### src/rtl/bi_pkg.sv
// Shared definitions for the bus-invert receive stage: word width, word type and popcount.
package bi_pkg;

  localparam int unsigned BI_W = 8;

  typedef logic [BI_W-1:0] bi_word_t;

  // Counts set bits across a data word plus its invert line (BI_W+1 bits, max 9).
  function automatic logic [3:0] popcount(input logic [BI_W:0] v);
    logic [3:0] n;
    n = '0;
    for (int unsigned i = 0; i < BI_W + 1; i++) begin
      n = n + {3'b000, v[i]};
    end
    return n;
  endfunction

endpackage

### src/rtl/bi_rx_fifo.sv
// Receive FIFO for bi_rx_stage: storage, wrapping pointers and occupancy level.
module bi_rx_fifo
  import bi_pkg::*;
#(
  parameter int unsigned DEPTH = 4
) (
  input  logic                       clk_i,
  input  logic                       rst_ni,
  input  logic                       push_i,
  input  logic                       pop_i,
  input  bi_word_t                   data_i,
  output bi_word_t                   data_o,
  output logic                       valid_o,
  output logic                       full_o,
  output logic [$clog2(DEPTH):0]     level_o
);

  localparam int unsigned PW = $clog2(DEPTH);
  localparam int unsigned LW = PW + 1;
  localparam logic [LW-1:0] FULL_LVL = LW'(DEPTH);

  bi_word_t        mem_q [DEPTH];
  logic [PW-1:0]   wr_ptr_q, rd_ptr_q;
  logic [LW-1:0]   level_q, level_d;
  logic            pop_ok;

  assign valid_o = (level_q != '0);
  assign full_o  = (level_q == FULL_LVL);
  assign pop_ok  = pop_i & valid_o;
  assign data_o  = valid_o ? mem_q[rd_ptr_q] : '0;
  assign level_o = level_q;

  // Storage is not reset; the read path is gated by valid_o instead.
  always_ff @(posedge clk_i) begin
    if (push_i) begin
      mem_q[wr_ptr_q] <= data_i;
    end
  end

  always_comb begin
    level_d = level_q;
    case ({push_i, pop_ok})
      2'b10:   level_d = level_q + LW'(1);
      2'b01:   level_d = level_q - LW'(1);
      default: level_d = level_q;
    endcase
  end

  always_ff @(posedge clk_i or negedge rst_ni) begin
    if (!rst_ni) begin
      wr_ptr_q <= '0;
      rd_ptr_q <= '0;
      level_q  <= '0;
    end else begin
      if (push_i) wr_ptr_q <= wr_ptr_q + PW'(1);
      if (pop_ok) rd_ptr_q <= rd_ptr_q + PW'(1);
      level_q <= level_d;
    end
  end

endmodule

### src/rtl/bi_rx_stage.sv
// Bus-invert receive stage: decodes incoming words into a FIFO with sticky overflow flag.
// Optional transition statistics are enabled by defining BI_RX_STATS_EN.
module bi_rx_stage
  import bi_pkg::*;
#(
  parameter int unsigned DEPTH = 4
) (
  input  logic                   clk,
  input  logic                   rst,
  input  logic                   bus_valid,
  input  logic [7:0]             bus_data,
  input  logic                   bus_invert,
  output logic [7:0]             dout,
  output logic                   dout_valid,
  input  logic                   dout_ready,
  output logic [$clog2(DEPTH):0] fifo_level,
  output logic                   overflow_err,
  input  logic                   clr_err
`ifdef BI_RX_STATS_EN
  ,
  input  logic                   stats_clr,
  output logic [15:0]            trans_raw,
  output logic [15:0]            trans_enc
`endif
);

  bi_word_t decoded;
  logic     full, pop, push, drop;
  logic     overflow_q, overflow_d;

  assign decoded = bus_invert ? ~bus_data : bus_data;
  assign pop     = dout_valid & dout_ready;
  assign push    = bus_valid & (~full | pop);
  assign drop    = bus_valid & full & ~pop;

  bi_rx_fifo #(
    .DEPTH(DEPTH)
  ) u_fifo (
    .clk_i   (clk),
    .rst_ni  (rst),
    .push_i  (push),
    .pop_i   (pop),
    .data_i  (decoded),
    .data_o  (dout),
    .valid_o (dout_valid),
    .full_o  (full),
    .level_o (fifo_level)
  );

  // A drop on the same edge as clr_err leaves the flag set.
  always_comb begin
    overflow_d = overflow_q;
    if (drop) begin
      overflow_d = 1'b1;
    end else if (clr_err) begin
      overflow_d = 1'b0;
    end
  end

  always_ff @(posedge clk or negedge rst) begin
    if (!rst) begin
      overflow_q <= 1'b0;
    end else begin
      overflow_q <= overflow_d;
    end
  end

  assign overflow_err = overflow_q;

`ifdef BI_RX_STATS_EN
  logic [8:0]  prev_enc_q, prev_enc_d;
  bi_word_t    prev_dec_q, prev_dec_d;
  logic [15:0] trans_raw_q, trans_raw_d;
  logic [15:0] trans_enc_q, trans_enc_d;
  logic [16:0] sum_raw, sum_enc;

  assign sum_enc = {1'b0, trans_enc_q} + 17'(popcount({bus_invert, bus_data} ^ prev_enc_q));
  assign sum_raw = {1'b0, trans_raw_q} + 17'(popcount({1'b0, decoded ^ prev_dec_q}));

  always_comb begin
    prev_enc_d  = prev_enc_q;
    prev_dec_d  = prev_dec_q;
    trans_enc_d = trans_enc_q;
    trans_raw_d = trans_raw_q;
    if (bus_valid) begin
      prev_enc_d  = {bus_invert, bus_data};
      prev_dec_d  = decoded;
      trans_enc_d = sum_enc[16] ? '1 : sum_enc[15:0];
      trans_raw_d = sum_raw[16] ? '1 : sum_raw[15:0];
    end
    if (stats_clr) begin
      trans_enc_d = '0;
      trans_raw_d = '0;
    end
  end

  always_ff @(posedge clk or negedge rst) begin
    if (!rst) begin
      prev_enc_q  <= '0;
      prev_dec_q  <= '0;
      trans_enc_q <= '0;
      trans_raw_q <= '0;
    end else begin
      prev_enc_q  <= prev_enc_d;
      prev_dec_q  <= prev_dec_d;
      trans_enc_q <= trans_enc_d;
      trans_raw_q <= trans_raw_d;
    end
  end

  assign trans_enc = trans_enc_q;
  assign trans_raw = trans_raw_q;
`endif

endmodule

### config.mk
export PLATFORM = asap7
export DESIGN_NAME = bi_rx_stage
export DESIGN_NICKNAME = d
export VERILOG_FILES = /design/src/rtl/bi_pkg.sv /design/src/rtl/bi_rx_fifo.sv /design/src/rtl/bi_rx_stage.sv
export SDC_FILE = /design/constraint.sdc
export NUM_CORES = 1
export LEC_CHECK = 0
export ABC_AREA = 1
export BUFFER_PORTS_ARGS = -buffer_cell BUFx2_ASAP7_75t_R
export CORE_AREA = 1 1 11.5 10.7
export CORNER = TC
export DETAILED_ROUTE_END_ITERATION = 10
export DIE_AREA = 0 0 12.5 11.7
export PLACE_DENSITY = 0.53
export SYNTH_ARGS = -nofsm -noshare
export SYNTH_HDL_FRONTEND = slang
export SYNTH_SLANG_ARGS = --single-unit
### constraint.sdc
# times in ps, capacitances in fF
create_clock -name clk -period 600 [get_ports clk]
set_input_delay 120 -clock clk [delete_from_list [all_inputs] [get_ports clk]]
set_output_delay 120 -clock clk [all_outputs]
set_load 2 [all_outputs]
Yosys cells after proc, flatten, opt, wreduce, memory -nomap -nowiden
Memory sizes are Yosys's and may differ from the RTL's.
Index checks and enable logic that the tools add are counted.

operators by class
  equality and inequality tests = 3
  multiplexer cells = 7
  reductions and logical operators = 3
  bitwise gates (word level) = 9
  add/subtract/negate cells = 4

operators by type and width
  cell                                                                count
  8-bit two-way mux                                                   2
  8-bit NOT                                                           1
  3-bit one-hot mux with 2 select lines                               1
  1-bit bitwise AND                                                   5
  2-bit by 1-bit adder with 2-bit output, second input constant       2
  1-bit two-way mux                                                   4
  2-bit nonzero test                                                  2
  3-bit by 1-bit adder with 3-bit output, second input constant       1
  3-bit == test, second input constant                                1
  3-bit nonzero test                                                  1
  3-bit by 1-bit subtractor with 3-bit output, second input constant  1
  2-bit by 1-bit == test with 1-bit output, second input constant     1
  2-bit == test, second input constant                                1
  1-bit NOT                                                           2
  1-bit OR                                                            1

storage, ports and cells
  memories kept = 1
  register bits after elaboration = 8
  logic and storage cells = 31
  bits in writable memories = 32
  bits of input ports = 14

memory list
  memory        depth  width  rd ports  clocked after memory_dff  wr ports  line              RTL
  u_fifo.mem_q  4      8      1         0                         1         bi_rx_fifo.sv:22  bi_word_t mem_q [DEPTH];

Longest topological paths before layout
Gate-level depths: netlist (run 1).

  word-level depth = 6
  gate-level depth with buffers = 8

Hierarchy
From an unflattened synthesis (run 1), not the netlist that was laid out.

second synthesis, totals
  cells, all modules = 212
  area, all modules = 29.524 um^2

modules (own cells, without submodules)
  module       area each (um^2)  times used  cells each
  bi_rx_fifo   26.652            1           192
  bi_rx_stage  2.872             1           20

Least setup slack after synthesis (run 1)
No wires, ideal clock.

  kind = reg-to-output
  start = reg u_fifo.rd_ptr_q[1]
  end = out dout[2]
  required time = 480.0 ps
  data arrival time = 208.6 ps
  path slack = 271.4 ps
  cell stages (with the launch flop) = 6
  path through = DFFASRHQNx1 > INVx1 > BUFx2 > AO21x1 > AO21x1 > AOI21x1

on the way
  longest elaborated chain between the ends = 2

ends and longest elaborated chain
  item                    line               RTL
  from (decl)             bi_rx_fifo.sv:23   logic [PW-1:0] wr_ptr_q, rd_ptr_q;
  from (signal assigned)  bi_rx_fifo.sv:56   if (pop_ok) rd_ptr_q <= rd_ptr_q + PW'(1);
  memory 4 x 8 bit        n/a
  8-bit two-way mux       bi_rx_fifo.sv:30   assign data_o = valid_o ? mem_q[rd_ptr_q] : '0;
  to (decl)               bi_rx_stage.sv:13  output logic [7:0] dout,

No other way between the ends.

Final worst setup path (run 1)
  start = reg u_fifo.rd_ptr_q[1]
  end = out dout[1]

Same word-level chain as after synthesis.

==> flow_metrics.tcl, run 1 <==
set metrics [dict create \
    status "finished, final reports clean" \
    endpoint "dout[1]" \
    clk_pin_slew_worst_paths_ps 36 \
    drtPass1Iterations 3 \
    drtAntennaViolNets 0 \
    drt-m2-wl_um 250 \
    drt_iter0_drc 15 \
    hp-start "u_fifo.mem_q[0][4]" \
    cts_setup_buffers 0 \
    finalHoldViolCount 0 \
    fp-row-count 35 \
    syn2layout_area_growth_pct 11.94 \
    synth_cell_types 23 \
    max_slew_margin_pct 44.83 \
    ys_seq_area_share_pct 42.36 \
    power_leakage_nw 22.84 \
    min_period_over_period_pct 79.52 \
    worst_r2r_path_depth 5 \
    fill_cells 467 \
    cpPeakStageDelay_ps 114 \
    setup_ws_ps 122.9 \
    post_cts_resized 0 \
    crit_type "reg -> out" \
    worstMarginPinSlew_ps 176.5 \
    clock_sinks 40 \
    grt_max_degree 18 \
    antenna-diode-count 0 \
    clkLatencyLatePin_ps 54 \
    cts_made_buffers 5 \
    end_kind "output port" \
    grt_use_total_pct 4.655 \
    max-cap-violations 0 \
    syn_inst 204 \
    vdd_drop_max_mv 2.725 \
    reg2reg_to "u_fifo.mem_q[2][3]" \
    totalWireLength_um 506 \
    dieArea_um2 146.3 \
    drc 0 \
    gr-total-overflow 0 \
    die_w_um 12.50 \
    tns_ps 0 \
    power_density_mw_per_mm2 13590 \
    cts_buffer_depth 2 \
    setup_viol 0 \
    rsz0062_at_grt "no" \
    cts_max_level 2 \
    crit_fanout 17 \
    cp.arrival_ps 357 \
    slew_violations 0 \
    vias_per_cell 5.770 \
    dp_worst_setup_slack_ps 183.8 \
    grt_pass1_vias 1709 \
    min_path_type "reg -> reg" \
    dp_hpwl_um 361.2 \
    synth_top_area_share_pct 31.97 \
    cts_tree "built" \
    m4_length_um 30 \
    avgSynthCellArea_um2 0.1431 \
    grt_pass1_wl_um 852 \
    crit_chain "INVx1, AO21x1, AO21x1, AOI21x1, BUFx2" \
    synth-seq-cells 40 \
    cts_hold_buf 0 \
    cp_slowest_cell "DFFASRHQNx1" \
    whs_ps 49.29 \
    worstPathRequired_ps 480 \
    core_um2 98.49 \
    cp-start-kind "flip-flop" \
    routed-wl-m3_um 210 \
    synth_top_area_cell "DFFHQNx1" \
    initial_utilization_pct 29.64 \
    critPathMostFrequentCell "AO21x1" \
    max_freq_ghz 2.096 \
    yosys_warnings 1 \
    worst_clock_skew_ps 4.639 \
    finalCriticalPeriod_ps 477.1 \
    r2r-start "u_fifo.level_o[0]" \
    nNetsFinal 247 \
    yosys-top-cells-area "DFFHQNx1 (32%), AO21x1 (13%), DFFASRHQNx1 (10%)" \
    num_vias 1754 \
    globalplace.congestion 0.5002 \
    syn_area_um2 29.19 \
    ctsRootBufferMaster "BUFx2" \
    io_buffer_count 26 \
    io_pins 27 \
    fp.dieH_um 11.70 \
    wire_per_inst_um 1.664 \
    drive_above_1_share_pct 24.79 \
    cp-startpoint "u_fifo.rd_ptr_q[1]" \
    r2r_setup_slack_ps 259 \
]
[routing by layer]
layer	part of all wire (%)	vias up	global-route usage [%]
M6	0	0	0
M4	5.9	18	1.981
M1	-	727	-
M2	49	949	11.69
M5	3.0	0	1.224
M3	42	60	8.086
M7	0	-	0
[sequential cells by signal, indices dropped and copies added, names as in the netlist]
signal	count
overflow_err	1
u_fifo.level_o	3
u_fifo.mem_q	32
u_fifo.rd_ptr_q	2
u_fifo.wr_ptr_q	2
[logic make-up (layout without fill, tap and decap cells)]
kind of cell | count (synthesis) | count (layout) | share of synthesized area (%)
simple gates | 46 | 46 | 15.18
other cells | 1 | 8 | 0.1499
xor+xnor | 15 | 15 | 8.242
flops | 40 | 40 | 42.36
buf+inv | 22 | 45 | 6.693
compound gates | 80 | 80 | 27.37
[critical path, delay by kind of cell, from the launching register on]
kind	cells	cell delay, ps
buf+inv	2	109
flops	1	114
compound gates	3	79
[final cells by class]
cell class / instances / area [µm²] / share of cell area (%)
clock buffers: 7 / 0.5978 / 1.830
multi-input cells: 141 / 14.83 / 45.38
inverters: 11 / 0.5249 / 1.606
clock inverters: 1 / 0.07290 / 0.2231
tie cells: 8 / 0.3499 / 1.071
repair buffers: 26 / 1.895 / 5.801
flip-flops and latches: 40 / 12.36 / 37.84
well taps: 70 / 2.041 / 6.247
[through the flow]
stage               cell area [µm²]  std cells  utilization (%)  power [W]
floorplan                     29.50        211                -  0.0003790
global placement              32.00        296            32.49  0.0004094
detailed placement            32.00        296            32.49  0.0004101
CTS                           32.67        304            33.18  0.0004492
global route                  32.67        304            33.18  0.0004656
finish                        32.67        304            33.18  0.0004440
[worst min path at each step]
stage	end	slack (ps)	cells past startpoint
floorplan	u_fifo.mem_q[0][5]	49	1
global placement	u_fifo.mem_q[0][7]	51	1
detailed placement	u_fifo.mem_q[0][4]	51	1
CTS	u_fifo.mem_q[0][4]	50	1
global route	u_fifo.mem_q[0][7]	50	1
finish	u_fifo.mem_q[0][4]	49	1
[power breakdown]
part           leakage, nW  internal, W  switching (W)
combinational         13.4     0.000107       0.000106
sequential            8.73     0.000149      0.0000408
clock                0.691    0.0000152      0.0000260
[synth_stat cells]
cell	number
DFFASRHQNx1	8
BUFx6f	3
NOR2x1	18
OAI21x1	20
NAND2x2	1
OR5x1	1
INVx1	10
AND2x4	1
NAND2x1	19
NAND3x1	2
TIEHIx1	1
DFFHQNx1	32
AO32x1	1
AND3x1	2
INVx4	1
BUFx3	2
AO21x2	4
XOR2x2	15
NOR2x2	2
AOI21x1	11
BUFx2	4
BUFx12f	2
AO21x1	44
[layout by cell type, fill, tap and decap left out]
cell          n
AO21x1       44
DFFHQNx1     32
BUFx2        31
OAI21x1      20
NAND2x1      19
NOR2x1       18
XOR2x2       15
AOI21x1      11
INVx1        10
DFFASRHQNx1   8
TIEHIx1       8
AO21x2        4
NAND3x1       2
AND3x1        2
NOR2x2        2
BUFx4f        2
AND2x4        1
INVx4         1
NAND2x2       1
AO32x1        1
OR5x1         1
INVx3         1
(Power assumes the default switching activity.)
==> run 2: changes to the inputs <==
ABC_AREA = 0   (was 1)
CORE_AREA = 1 1 11.8 10.9   (was 1 1 11.5 10.7)
DIE_AREA = 0 0 12.8 11.9   (was 0 0 12.5 11.7)
clock period = 465 ps   (was 600 ps; I/O delays follow)
==> run 2 against run 1 <==
  * Total power up 35%
  * Sequential share of layout area down 2.1 points
  * Via count up 14%
  * Clock-buffer cell count unchanged
  * Clock skew down 1.8 ps
  * Register-to-register slack worse by 93 ps
  * Sequential cell count unchanged
  * First-iteration DRC count rose to 3.0 times the previous value
  * Combinational power up 39%
  * Worst hold slack worse by 19 ps
  * Largest power group unchanged
==> flow_metrics.tcl, run 2 <==
set metrics [dict create \
    status "finished, final reports clean" \
    worst_clock_skew_ps 2.848 \
    cts_tree "built" \
    cts_max_level 2 \
    cts_setup_buffers 0 \
    async_reset_ff_share_pct 20.00 \
    syn_inst 230 \
    routed-wl-m3_um 246 \
    cp.arrival_ps 297 \
    min_period_over_period_pct 83.89 \
    cp-start-kind "flip-flop" \
    nNetsFinal 270 \
    yosys-top-cells-area "DFFHQNx1 (30%), OA21x2 (13%), NAND2x1 (13%)" \
    power_density_mw_per_mm2 17290 \
    io_buffer_count 26 \
    rsz0062_at_grt "no" \
    grt_pass1_vias 1859 \
    worstPathRequired_ps 372 \
    end_kind "output port" \
    max-cap-violations 0 \
    num_vias 1995 \
    cts_buffer_depth 2 \
    clk_pin_slew_worst_paths_ps 23 \
    antenna-diode-count 0 \
    grt_use_total_pct 4.552 \
    final_common_cell "NAND2x1" \
    globalplace.congestion 0.5370 \
    placedCellCount 321 \
    final_cell_mix "NAND2x1 (46), OA21x2 (40), DFFHQNx1 (32), BUFx2 (27), INVx1 (25)" \
    stdcell_count 329 \
    synth-seq-cells 40 \
    vias_per_cell 6.064 \
    syn_area_um2 30.60 \
    cp_slowest_cell "DFFASRHQNx1" \
    clock_sinks 40 \
    synth_top_area_share_pct 30.49 \
    yosysMostFrequentCell "NAND2x1" \
    largest_reg_flops 32 \
    grt_max_degree 25 \
    grt_pass1_wl_um 866 \
    synth_cell_types 29 \
    power_leakage_nw 25.14 \
    min_path_type "in -> async" \
    fp.dieH_um 11.90 \
    crit_fanout 24 \
    syn2layout_area_growth_pct 12.96 \
    crit_chain "BUFx6f, NAND2x1, OA211x2, OA21x2, BUFx2" \
    crit_type "reg -> out" \
    drt_iter0_drc 45 \
    setup_viol 0 \
    avgSynthCellArea_um2 0.1331 \
    cts_hold_buf 0 \
    drtPass1Iterations 2 \
    max_freq_ghz 2.564 \
    slew_violations 0 \
    synth_top_area_cell "DFFHQNx1" \
    regMostFlops "u_fifo.mem_q" \
    cpPeakStageDelay_ps 96 \
    ctsRootBufferMaster "BUFx4" \
    io_pins 27 \
    gr-total-overflow 0 \
    drc 0 \
    crit_buf_inv 2 \
    synthFlopType "DFFHQNx1" \
    ys_top_cells_by_count "NAND2x1 (46), OA21x2 (40), DFFHQNx1 (32)" \
    totalWireLength_um 542 \
    max_slew_margin_pct 54.03 \
    tns_ps 0 \
    vdd_drop_max_mv 3.541 \
    crit_family "flip-flops" \
    cts_made_buffers 5 \
    fp-row-count 36 \
    wire_per_inst_um 1.647 \
    drt-m2-wl_um 235 \
    core_um2 104.5 \
    worstMarginPinSlew_ps 147.1 \
    finalHoldViolCount 0 \
    m4_length_um 37 \
    drive_above_1_share_pct 43.19 \
    finalCriticalPeriod_ps 390.1 \
    yosys_warnings 1 \
    initial_utilization_pct 29.30 \
    whs_ps 30.04 \
    drtAntennaViolNets 0 \
    dieArea_um2 152.3 \
    dp_hpwl_um 375.7 \
    ys_seq_area_share_pct 40.40 \
    post_cts_resized 0 \
    clkLatencyLatePin_ps 55 \
    die_w_um 12.80 \
]
[run 2: cell count changes after synthesis, moves of 5 or more]
cell,previous run,this run
NAND2x1,19,46
NOR2x1,18,1
INVx1,10,25
XOR2x2,15,10
AOI21x1,11,1
BUFx2,4,10
OAI21x1,20,1
OA211x2,0,18
AO21x1,44,13
OA21x2,0,40
[run 2: final timing paths]
kind	end	cells after the start	from	slack [ps]
min in group clk	overflow_err	3	clr_err	58
worst min register to register	u_fifo.mem_q[3][7]	2	u_fifo.mem_q[3][7]	65
worst min-delay path	u_fifo.level_o[2]	1	rst	30
worst max-delay path	dout[3]	5	u_fifo.rd_ptr_q[0]	75
worst max register to register	u_fifo.mem_q[1][7]	4	u_fifo.level_o[2]	166
max in group asynchronous	u_fifo.wr_ptr_q[1]	1	rst	420
[run 2: where the power goes]
group | internal [W] | switching, W | total [W] | leakage (nW)
Clock | 0.0000315 | 0.0000339 | 0.0000654 | 1.05
Sequential | 0.000186 | 0.0000488 | 0.000235 | 8.62
Combinational | 0.000168 | 0.000129 | 0.000297 | 15.5
[run 2: cells by family after synthesis]
family,Yosys count,share of synthesized area [%]
compound gates,77,27.16
simple gates,60,18.06
flops,40,40.40
buf+inv,40,7.956
xor+xnor,12,6.289
other cells,1,0.1429
[run 2: per-layer routing]
| metal | up-vias | part of all wire, % | track usage, % |
|---|---|---|---|
| M1 | 803 | - | - |
| M2 | 1094 | 43 | 10.35 |
| M3 | 79 | 45 | 8.610 |
| M4 | 19 | 6.8 | 1.306 |
| M5 | 0 | 4.2 | 2.053 |
| M6 | 0 | 0 | 0 |
| M7 | - | 0 | 0 |
[run 2: area by class of cell]
class,count,area (µm²)
Clock buffer,7,0.7873
Tie cell,8,0.3499
Tap cell,72,2.100
Multi-Input combinational cell,149,15.76
Clock inverter,1,0.07290
Timing Repair Buffer,27,2.041
Sequential cell,40,12.36
Fill cell,509,69.88
Inverter,25,1.094
[run 2: worst register-to-register path: cells and delay by family (launching register included)]
family / cells / stage delay, ps
AO/OA/AOI/OAI: 2 / 108
flip-flops: 1 / 93
AND/OR/NAND/NOR: 2 / 86
[run 2: metrics by stage]
step / power [W] / setup WS, ps / util (%) / area (µm²)
final: 0.0005978 / 74.91 / 33.10 / 34.57
after CTS: 0.0006027 / 75.35 / 33.10 / 34.57
after global placement: 0.0005393 / 137.8 / 32.27 / 33.71
after floorplan: 0.0004942 / 181.5 / - / 30.91
after global routing: 0.0006223 / 64.96 / 33.10 / 34.57
after detailed placement: 0.0005393 / 136.8 / 32.27 / 33.71
==> run 3: changes to the inputs <==
clock period = 365 ps   (was 465 ps; I/O delays follow)
==> run 3 against run 2 <==
  * Critical path depth unchanged
  * Design area is 1.9% higher
  * Routed wire length up 3.0%
  * Sequential share of layout area shrank 0.65 points
  * Clock power is 65% higher
  * Largest cell class unchanged
==> flow_metrics.tcl, run 3 (same netlist as run 2, synthesis figures left out) <==
set metrics [dict create \
    status "finished, final reports clean" \
    max-cap-violations 0 \
    final_cell_mix "NAND2x1 (45), OA21x2 (40), DFFHQNx1 (32), BUFx2 (26), INVx1 (25)" \
    slew_violations 0 \
    max_slew_margin_pct 54.89 \
    rsz0062_at_grt "no" \
    dp_hpwl_um 380.1 \
    cp_slowest_cell "DFFASRHQNx1" \
    cp.arrival_ps 266 \
    r2r-start "u_fifo.level_o[2]" \
    setup_viol 0 \
    largest_reg_flops 32 \
    worstPathRequired_ps 292 \
    regMostFlops "u_fifo.mem_q" \
    clock_sinks 40 \
    grt_pass1_vias 1923 \
    gr-total-overflow 0 \
    min_path_type "in -> async" \
    swShare_pct 34.49 \
    drtPass1Iterations 4 \
    worstMarginPinSlew_ps 144.4 \
    seqPwrFrac_pct 35.8 \
    dieArea_um2 152.3 \
    grt_max_degree 25 \
    cp-start-kind "flip-flop" \
    grt_pass1_wl_um 902 \
    p_clk_share_pct 13.6 \
    clkLatencyLatePin_ps 56 \
    dp_worst_setup_slack_ps 66.14 \
    cts_hold_buf 0 \
    core_um2 104.5 \
    fp.dieH_um 11.90 \
    num_vias 2014 \
    p_int_w 0.0005203 \
    crit_chain "BUFx3, NAND2x1, OA211x2, OA21x2, BUFx2" \
    nNetsFinal 274 \
    io_buffer_count 26 \
    ctsRootBufferMaster "BUFx4" \
    vias_per_cell 6.066 \
    worst_clock_skew_ps 3.105 \
    drtAntennaViolNets 0 \
    drt_iter0_drc 34 \
    cpPeakStageDelay_ps 62 \
    totalWireLength_um 558 \
    die_w_um 12.80 \
    drive_above_1_share_pct 44.23 \
    antenna-diode-count 0 \
    p_switching_w 0.0002739 \
    cts_max_level 2 \
    finalCriticalPeriod_ps 339.1 \
    io_pins 27 \
    power_leakage_nw 26.09 \
    p_comb_share_pct 50.6 \
    power_density_mw_per_mm2 22560 \
    cts_made_buffers 5 \
    p_total_w 0.0007943 \
    cp-startpoint "u_fifo.rd_ptr_q[0]" \
    crit_fanout 24 \
    vdd_drop_max_mv 4.986 \
    tns_ps 0 \
    end_kind "output port" \
    grt_use_total_pct 4.760 \
    drc 0 \
    setup_ws_ps 25.85 \
    syn2layout_area_growth_pct 15.06 \
    globalplace.congestion 0.5261 \
    cts_setup_buffers 0 \
    cts_tree "built" \
    clk_pin_slew_worst_paths_ps 25 \
    finalHoldViolCount 0 \
    min_period_over_period_pct 92.92 \
    fp-row-count 36 \
    max_freq_ghz 2.949 \
    wire_per_inst_um 1.681 \
    initial_utilization_pct 29.30 \
    final_common_cell "NAND2x1" \
    crit_type "reg -> out" \
    cts_buffer_depth 2 \
]
[run 3: cell count changes in the layout (fill, tap and decap cells not counted), sizes merged]
cell,delta
BUF,+4
INV,-1
[run 3: layout make-up]
type | count | area (µm²)
fillers | 516 | 69.24
inverters | 25 | 1.094
clock buffers | 7 | 1.152
tie cells | 8 | 0.3499
well taps | 72 | 2.100
flip-flops and latches | 40 | 12.36
multi-input cells | 149 | 15.82
repair buffers | 31 | 2.333
[run 3: metal layers]
layer / vias up / global-route usage [%] / routed length, µm
M3: 72 / 9.266 / 261
M1: 810 / - / -
M5: 0 / 1.831 / 23
M2: 1110 / 10.65 / 243
M6: 0 / 0 / 0
M4: 22 / 1.515 / 30
M7: - / 0 / 0
[run 3: what timing repair did]
item                                    CTS  global route
resized for setup                         0             1
hold endpoints to repair                  0             0
endpoints found under the setup margin    0             8
[run 3: final timing paths]
| path | cells past startpoint | slack (ps) | end |
|---|---|---|---|
| worst max-delay path | 5 | 26 | dout[1] |
| worst min-delay path | 1 | 10 | overflow_err |
| worst max register to register | 4 | 94 | u_fifo.mem_q[0][4] |
| worst min register to register | 2 | 65 | u_fifo.mem_q[3][4] |
| max in group asynchronous | 1 | 340 | u_fifo.rd_ptr_q[0] |
| min in group clk | 3 | 38 | overflow_err |
[run 3: worst max-delay path, delay by kind of cell (launching register included)]
| kind | cells | cell delay, ps |
|---|---|---|
| AOI/OAI and AO/OA | 2 | 62 |
| buffers and inverters | 2 | 68 |
| DFF | 1 | 62 |
| and+or+nand+nor | 1 | 14 |
[run 3: power by group through the flow]
stage | logic [W] | registers [W] | clock network, W
after CTS | 0.000406 | 0.000285 | 0.000109
final | 0.000402 | 0.000284 | 0.000108
after global routing | 0.000425 | 0.000288 | 0.000113
after floorplan | 0.000345 | 0.000285 | 0
after global placement | 0.000403 | 0.000290 | 0
after detailed placement | 0.000403 | 0.000290 | 0
[run 3: stage by stage]
step           util [%]  hold WS, ps  instance area, µm²  std cells
6_report          33.71        9.652               35.21        332
5_1_grt           33.71        8.276               35.21        332
4_1_cts           33.65        9.503               35.15        332
3_5_place_dp      32.55        65.44               34.00        325
3_3_place_gp      32.55        65.47               34.00        325
2_1_floorplan         -        51.84               30.91        237
